==> src/rtl/spi_master_arbiter_if.sv <==
// Bus between the two-requester SPI master arbiter, its requesters and the SPI slaves.
// The master modport is the arbiter side; the slave modport is the requester/slave side.
interface spi_master_arbiter_if;
    logic       req0;
    logic       req1;
    logic [7:0] tx0;
    logic [7:0] tx1;
    logic       cpha;
    logic       gnt0;
    logic       gnt1;
    logic       done0;
    logic       done1;
    logic [7:0] rx_data;
    logic       busy;
    logic       sclk;
    logic       cs0;
    logic       cs1;
    logic       mosi;
    logic       miso;

    modport master (
        input  req0, req1, tx0, tx1, cpha, miso,
        output gnt0, gnt1, done0, done1, rx_data, busy, sclk, cs0, cs1, mosi
    );

    modport slave (
        output req0, req1, tx0, tx1, cpha, miso,
        input  gnt0, gnt1, done0, done1, rx_data, busy, sclk, cs0, cs1, mosi
    );
endinterface

==> src/rtl/spi_master_arbiter.sv <==
// Round-robin arbiter in front of a single-byte SPI master (CPOL=0, selectable CPHA).
// Each granted frame runs SETUP, 16 sclk half-periods, HOLD and an inter-frame GAP.
module spi_master_arbiter #(
    parameter int CLK_DIV = 2
) (
    input  logic                 clk,
    input  logic                 reset,
    spi_master_arbiter_if.master bus
);
    typedef enum logic [2:0] {
        IDLE,
        SETUP,
        XFER,
        HOLD,
        GAP
    } state_t;

    localparam logic [7:0] LastCnt = 8'(CLK_DIV - 1);

    state_t     r_state;
    state_t     w_nextState;
    logic [7:0] r_cnt;
    logic [3:0] r_half;
    logic       r_owner;
    logic       r_last;
    logic       r_cpha;
    logic [7:0] r_txByte;
    logic [7:0] r_rxShift;
    logic [7:0] r_rxData;
    logic       r_sclk;
    logic       r_mosi;

    logic       w_periodEnd;
    logic       w_grant;
    logic       w_pick;
    logic [7:0] w_txSel;
    logic       w_edge;
    logic [4:0] w_edgeNum;
    logic       w_sample;
    logic       w_drive;
    logic [2:0] w_bitIdx;
    logic       w_active;

    // Edge n of sclk is launched by the clk edge that starts half-period n.
    always_comb begin
        w_periodEnd = (r_cnt == LastCnt);
        w_grant     = reset && (r_state == IDLE) && (bus.req0 || bus.req1);
        w_pick      = (bus.req0 && bus.req1) ? ~r_last : bus.req1;
        w_txSel     = w_pick ? bus.tx1 : bus.tx0;
        w_edge      = w_periodEnd && ((r_state == SETUP) ||
                                      ((r_state == XFER) && (r_half != 4'd15)));
        w_edgeNum   = (r_state == SETUP) ? 5'd1 : ({1'b0, r_half} + 5'd2);
        w_sample    = w_edge && (r_cpha ? ~w_edgeNum[0] : w_edgeNum[0]);
        w_drive     = w_edge && (r_cpha ? w_edgeNum[0]
                                        : (~w_edgeNum[0] && (w_edgeNum != 5'd16)));
        w_bitIdx    = 3'd7 - w_edgeNum[3:1];
        w_active    = (r_state == SETUP) || (r_state == XFER) || (r_state == HOLD);
    end

    always_ff @(posedge clk) begin
        if (!reset) begin
            r_state <= IDLE;
        end else begin
            r_state <= w_nextState;
        end
    end

    always_comb begin
        w_nextState = r_state;
        case (r_state)
            IDLE:    if (w_grant) w_nextState = SETUP;
            SETUP:   if (w_periodEnd) w_nextState = XFER;
            XFER:    if (w_periodEnd && (r_half == 4'd15)) w_nextState = HOLD;
            HOLD:    if (w_periodEnd) w_nextState = GAP;
            GAP:     if (w_periodEnd) w_nextState = IDLE;
            default: w_nextState = IDLE;
        endcase
    end

    always_ff @(posedge clk) begin
        if (!reset) begin
            r_cnt     <= 8'd0;
            r_half    <= 4'd0;
            r_owner   <= 1'b0;
            r_last    <= 1'b1;
            r_cpha    <= 1'b0;
            r_txByte  <= 8'h00;
            r_rxShift <= 8'h00;
            r_rxData  <= 8'h00;
            r_sclk    <= 1'b0;
            r_mosi    <= 1'b0;
        end else begin
            if ((r_state == IDLE) || w_periodEnd) begin
                r_cnt <= 8'd0;
            end else begin
                r_cnt <= r_cnt + 8'd1;
            end
            if (w_grant) begin
                r_owner  <= w_pick;
                r_last   <= w_pick;
                r_cpha   <= bus.cpha;
                r_txByte <= w_txSel;
                r_half   <= 4'd0;
                r_mosi   <= ~bus.cpha & w_txSel[7];
            end
            if ((r_state == XFER) && w_periodEnd) begin
                r_half <= r_half + 4'd1;
            end
            if (w_edge) begin
                r_sclk <= ~r_sclk;
            end
            if (w_sample) begin
                r_rxShift <= {r_rxShift[6:0], bus.miso};
            end
            if (w_drive) begin
                r_mosi <= r_txByte[w_bitIdx];
            end
            // Leaving HOLD publishes the byte and parks mosi for the GAP.
            if ((r_state == HOLD) && w_periodEnd) begin
                r_rxData <= r_rxShift;
                r_mosi   <= 1'b0;
            end
        end
    end

    always_comb begin
        bus.gnt0    = w_grant && ~w_pick;
        bus.gnt1    = w_grant && w_pick;
        bus.done0   = (r_state == GAP) && (r_cnt == 8'd0) && ~r_owner;
        bus.done1   = (r_state == GAP) && (r_cnt == 8'd0) && r_owner;
        bus.busy    = (r_state != IDLE);
        bus.cs0     = ~(w_active && ~r_owner);
        bus.cs1     = ~(w_active && r_owner);
        bus.sclk    = r_sclk;
        bus.mosi    = r_mosi;
        bus.rx_data = r_rxData;
    end
endmodule

==> src/flat_wrapper.sv <==
// flat-port wrapper written by rule: the top's interface ports become plain ports
module spi_master_arbiter_flat 
#(
    parameter int CLK_DIV = 2
)
  (clk, reset, bus_req0, bus_req1, bus_tx0, bus_tx1, bus_cpha, bus_miso, bus_gnt0, bus_gnt1, bus_done0, bus_done1, bus_rx_data, bus_busy, bus_sclk, bus_cs0, bus_cs1, bus_mosi);
  spi_master_arbiter_if bus_i ();
  input  logic clk;
  input  logic reset;
  input wire logic [$bits(bus_i.req0)-1:0] bus_req0;
  input wire logic [$bits(bus_i.req1)-1:0] bus_req1;
  input wire logic [$bits(bus_i.tx0)-1:0] bus_tx0;
  input wire logic [$bits(bus_i.tx1)-1:0] bus_tx1;
  input wire logic [$bits(bus_i.cpha)-1:0] bus_cpha;
  input wire logic [$bits(bus_i.miso)-1:0] bus_miso;
  output wire logic [$bits(bus_i.gnt0)-1:0] bus_gnt0;
  output wire logic [$bits(bus_i.gnt1)-1:0] bus_gnt1;
  output wire logic [$bits(bus_i.done0)-1:0] bus_done0;
  output wire logic [$bits(bus_i.done1)-1:0] bus_done1;
  output wire logic [$bits(bus_i.rx_data)-1:0] bus_rx_data;
  output wire logic [$bits(bus_i.busy)-1:0] bus_busy;
  output wire logic [$bits(bus_i.sclk)-1:0] bus_sclk;
  output wire logic [$bits(bus_i.cs0)-1:0] bus_cs0;
  output wire logic [$bits(bus_i.cs1)-1:0] bus_cs1;
  output wire logic [$bits(bus_i.mosi)-1:0] bus_mosi;
  assign bus_i.req0 = bus_req0;
  assign bus_i.req1 = bus_req1;
  assign bus_i.tx0 = bus_tx0;
  assign bus_i.tx1 = bus_tx1;
  assign bus_i.cpha = bus_cpha;
  assign bus_i.miso = bus_miso;
  assign bus_gnt0 = bus_i.gnt0;
  assign bus_gnt1 = bus_i.gnt1;
  assign bus_done0 = bus_i.done0;
  assign bus_done1 = bus_i.done1;
  assign bus_rx_data = bus_i.rx_data;
  assign bus_busy = bus_i.busy;
  assign bus_sclk = bus_i.sclk;
  assign bus_cs0 = bus_i.cs0;
  assign bus_cs1 = bus_i.cs1;
  assign bus_mosi = bus_i.mosi;
  spi_master_arbiter #(.CLK_DIV(CLK_DIV)) u_core (.clk(clk), .reset(reset), .bus(bus_i));
endmodule
==> config.mk <==
export PLATFORM = asap7
export DESIGN_NAME = spi_master_arbiter_flat
export DESIGN_NICKNAME = d
export VERILOG_FILES = /design/src/rtl/spi_master_arbiter_if.sv /design/src/rtl/spi_master_arbiter.sv /design/src/flat_wrapper.sv
export SDC_FILE = /design/constraint.sdc
export NUM_CORES = 1
export LEC_CHECK = 0
export ABC_AREA = 1
export BUFFER_PORTS_ARGS = -buffer_cell BUFx2_ASAP7_75t_R
export CAP_MARGIN = 10
export CORE_AREA = 1 1 9.2 9.4
export CORNER = BC
export DETAILED_ROUTE_END_ITERATION = 10
export DIE_AREA = 0 0 10.2 10.4
export GPL_TIMING_DRIVEN = 1
export MAX_ROUTING_LAYER = M5
export PLACE_DENSITY = 0.77
export SETUP_SLACK_MARGIN = 5.0
export SYNTH_ARGS = -nofsm -noshare
export SYNTH_HDL_FRONTEND = slang
export SYNTH_SLANG_ARGS = --single-unit
==> constraint.sdc <==
# times in ps, capacitances in fF
create_clock -name clk -period 420 [get_ports clk]
set_clock_uncertainty 10 [all_clocks]
set_input_delay 21 -clock clk [delete_from_list [all_inputs] [get_ports clk]]
set_output_delay 21 -clock clk [all_outputs]
set_load 5 [all_outputs]
==> run_results.csv <==
group,metric,value,unit
clock_tree,clock_path_buffers,2,
die,die_area,106.1,sq um
logic_synthesis,syn_area,35.85,sq um
logic_synthesis,ys_seq_elements,44,
detailed_routing,drt-vias-per-instance,5.867,
setup_path,cp_max_fo,15,
detailed_routing,drtAntennaViolNets,0,
logic_synthesis,synthTopCellsByArea,"DFFHQNx1, NAND2x1, AOI21x1",
logic_synthesis,synthAdderAreaFrac,0,%
layout,fin_nets,368,
clock_tree,ctsResizeCount,0,
layout,fillCellCount,363,
logic_synthesis,syn_area_per_cell,0.1211,sq um
logic_synthesis,ys_seq_area_share,35.79,%
setup_path,arrival,223,ps
logic_synthesis,synth_compound_area_share,25.62,%
clock_tree,htreeDepth,2,
detailed_routing,route.m4.wl,32,um
pwr,internal_power,0.3185,mW
detailed_routing,m3WireLength,259,um
logic_synthesis,synth_top_cell_area_share,35.79,%
setup_path,criticalPathCategory,"reg2out",
job,max_cap_violations,0,
placed_design,place_inst,385,
timing,fin_crit,253.7,ps
pwr,comb_power_share,44.7,%
setup_path,cp.required,389,ps
timing,rsz0062_at_grt,"no",
pwr,swShare,41.55,%
global_route,overflow,0,
clock_tree,cts_root_buffer,"BUFx2",
global_route,grt_pass1_vias,2381,
timing,hold_viol,0,
logic_synthesis,synth_comb_area_leader,"simple AND/OR/NAND/NOR gates",
pwr,power_density,13290,nW/um^2
logic_synthesis,synth_ff_type,"DFFHQNx1",
setup_path,max_stage_delay,68,ps
layout,layout_common_cells,"BUFx2, INVx1, DFFHQNx1",
status,status,"finished, final reports clean",
timing,fin_crit_sh,60.41,%
logic_synthesis,yosys.area.top_type,"DFFHQNx1",
layout,drive_gt1_share,37.18,%
clock_tree,clock_latency,42,ps
setup_path,cp_cell_sequence,"INVx1, OR4x2, NOR2x1, BUFx2",
global_route,grt_max_degree,26,
logic_synthesis,synth-xor-area-share,0.4473,%
layout,antennaDiodeCount,0,
pwr,power_switching,0.2265,mW
setup_path,cp_slowest_cell,"DFFHQNx1",
die,start_util,54.28,%
timing,fmax,3.941,GHz
timing,fin_tns_setup,0,ps
timing,finalSetupViolations,0,
logic_synthesis,async_reset_ff_share,0,%
placed_design,dp_hpwl,425.6,um
setup_path,startpoint_type,"flop",
clock_tree,cts_sinks,44,
detailed_routing,wl_m2,257,um
timing,relSlewSlack,77.69,%
pwr,p_leak,25.34,nW
pwr,peakVddDrop,0.003548,V
placed_design,io_buffer_count,38,
pwr,seqPwrFrac,40.2,%
die,die_y,10.40,um
logic_synthesis,synthSimpleGateAreaFrac,28.47,%
layout,final_cell_count_no_fill,407,
die,pin_count,39,
layout,final_common_cell,"BUFx2",
placed_design,place_congestion,0.5505,
detailed_routing,drtIter0Drc,33,
detailed_routing,wl_per_cell,1.400,um
die,row_count,30,
pwr,p_clk_share,15.1,%
detailed_routing,remaining_drc_errors,0,
clock_tree,cts.clk_slew.worst_paths,32,ps
logic_synthesis,yosysWarnings,1,
timing,worstMarginPinSlew,71.40,ps
logic_synthesis,syn_nets,318,
detailed_routing,drt_wl_total,570,um
die,die_w,10.20,um
detailed_routing,num_vias,2388,
global_route,grt_use_total,9.274,%
setup_path,worst_setup_path_end_kind,"output port",
timing,slew_violations,0,
detailed_routing,drtPass1Iterations,3,
logic_synthesis,synth_cell_type_count,28,
clock_tree,cts_tree,"built",
clock_tree,cts_made_buffers,5,
global_route,grt_pass1_wl,990,um
worst_hold_path,hp-class,"in2reg",
logic_synthesis,netlist_instances,296,
die,core-area,66.05,sq um
layout,area_delta_synth_final,14.36,%
area by class of cell:
cell class	instances	area, sq um	share of cell area [%]
Sequential cell	44	12.83	31.29
Tap cell	60	1.750	4.267
Timing Repair Buffer	52	3.791	9.246
Inverter	54	2.420	5.903
Clock buffer	6	0.4811	1.174
Multi-Input combinational cell	189	19.55	47.69
Clock inverter	2	0.1750	0.4267
cell families after synthesis:
group           count (synthesis)
flops                          44
buf+inv                        63
simple gates                  104
compound gates                 84
xor+xnor                        1
worst paths after layout:
path / startpoint / endpoint / slack (ps) / cells past startpoint
max: u_core.r_state[2] / bus_gnt0 / 166 / 4
min: bus_miso / u_core.r_rxShift[0] / 1 / 5
max reg2reg: u_core.r_state[2] / u_core.r_txByte[6] / 175 / 7
min reg2reg: u_core.r_txByte[7] / u_core.r_txByte[7] / 27 / 1
flip-flops by register name, indices dropped and copies added, names as in the netlist:
| name | flops |
|---|---|
| u_core.r_half | 4 |
| u_core.r_cnt | 8 |
| u_core.bus.rx_data | 8 |
| u_core.r_last | 1 |
| u_core.r_txByte | 8 |
| u_core.r_rxShift | 8 |
| u_core.r_state | 3 |
| u_core.r_cpha | 1 |
| u_core.bus.mosi | 1 |
| u_core.bus.sclk | 1 |
| u_core.r_owner | 1 |
synth_stat cells (7+ instances only):
master,n
INVx1,50
DFFHQNx1,44
NAND2x1,32
OA21x2,25
NOR2x1,24
AOI21x1,23
AND2x2,19
AO21x1,13
AND3x1,11
OA211x2,10
OAI21x1,10
NAND3x1,7
metrics by stage:
step / utilization [%] / total power, mW / hold WS, ps / setup slack, ps / instance area [sq um]
after global placement: 59.54 / 0.4648 / 25.41 / 154.9 / 39.32
final: 62.08 / 0.5450 / 1.446 / 166.3 / 41.00
after CTS: 61.96 / 0.5460 / 0.2847 / 165.5 / 40.93
after floorplan: - / 0.4381 / 12.53 / 213.8 / 35.85
after detailed placement: 59.54 / 0.4661 / 25.43 / 153.3 / 39.32
after global routing: 62.08 / 0.5634 / 0.5518 / 157.4 / 41.00
worst max-delay path: cells and delay by family, from the launching register on:
family | cells | cell delay [ps]
buffers and inverters | 2 | 40
DFF | 1 | 68
and+or+nand+nor | 2 | 72
what timing repair did:
item                      4_1_cts  5_1_grt
setup buffers                   0        0
hold buffers                   13        1
hold endpoints to repair       10        1
power by group through the flow:
stage,logic (mW),registers (mW),clock network (mW)
5_1_grt,0.256,0.221,0.0865
4_1_cts,0.245,0.219,0.0821
3_3_place_gp,0.239,0.226,0
3_5_place_dp,0.240,0.226,0
6_report,0.244,0.219,0.0822
2_1_floorplan,0.217,0.221,0
layer usage:
metal | vias to the layer above | track usage [%] | part of all wire, %
M1 | 1043 | - | -
M7 | - | - | 0
M3 | 92 | 13.19 | 45
M6 | 0 | - | 0
M4 | 18 | 1.887 | 5.6
M5 | 0 | 2.352 | 3.5
M2 | 1235 | 17.55 | 45
No activity file was read; power rests on OpenSTA's default activity.
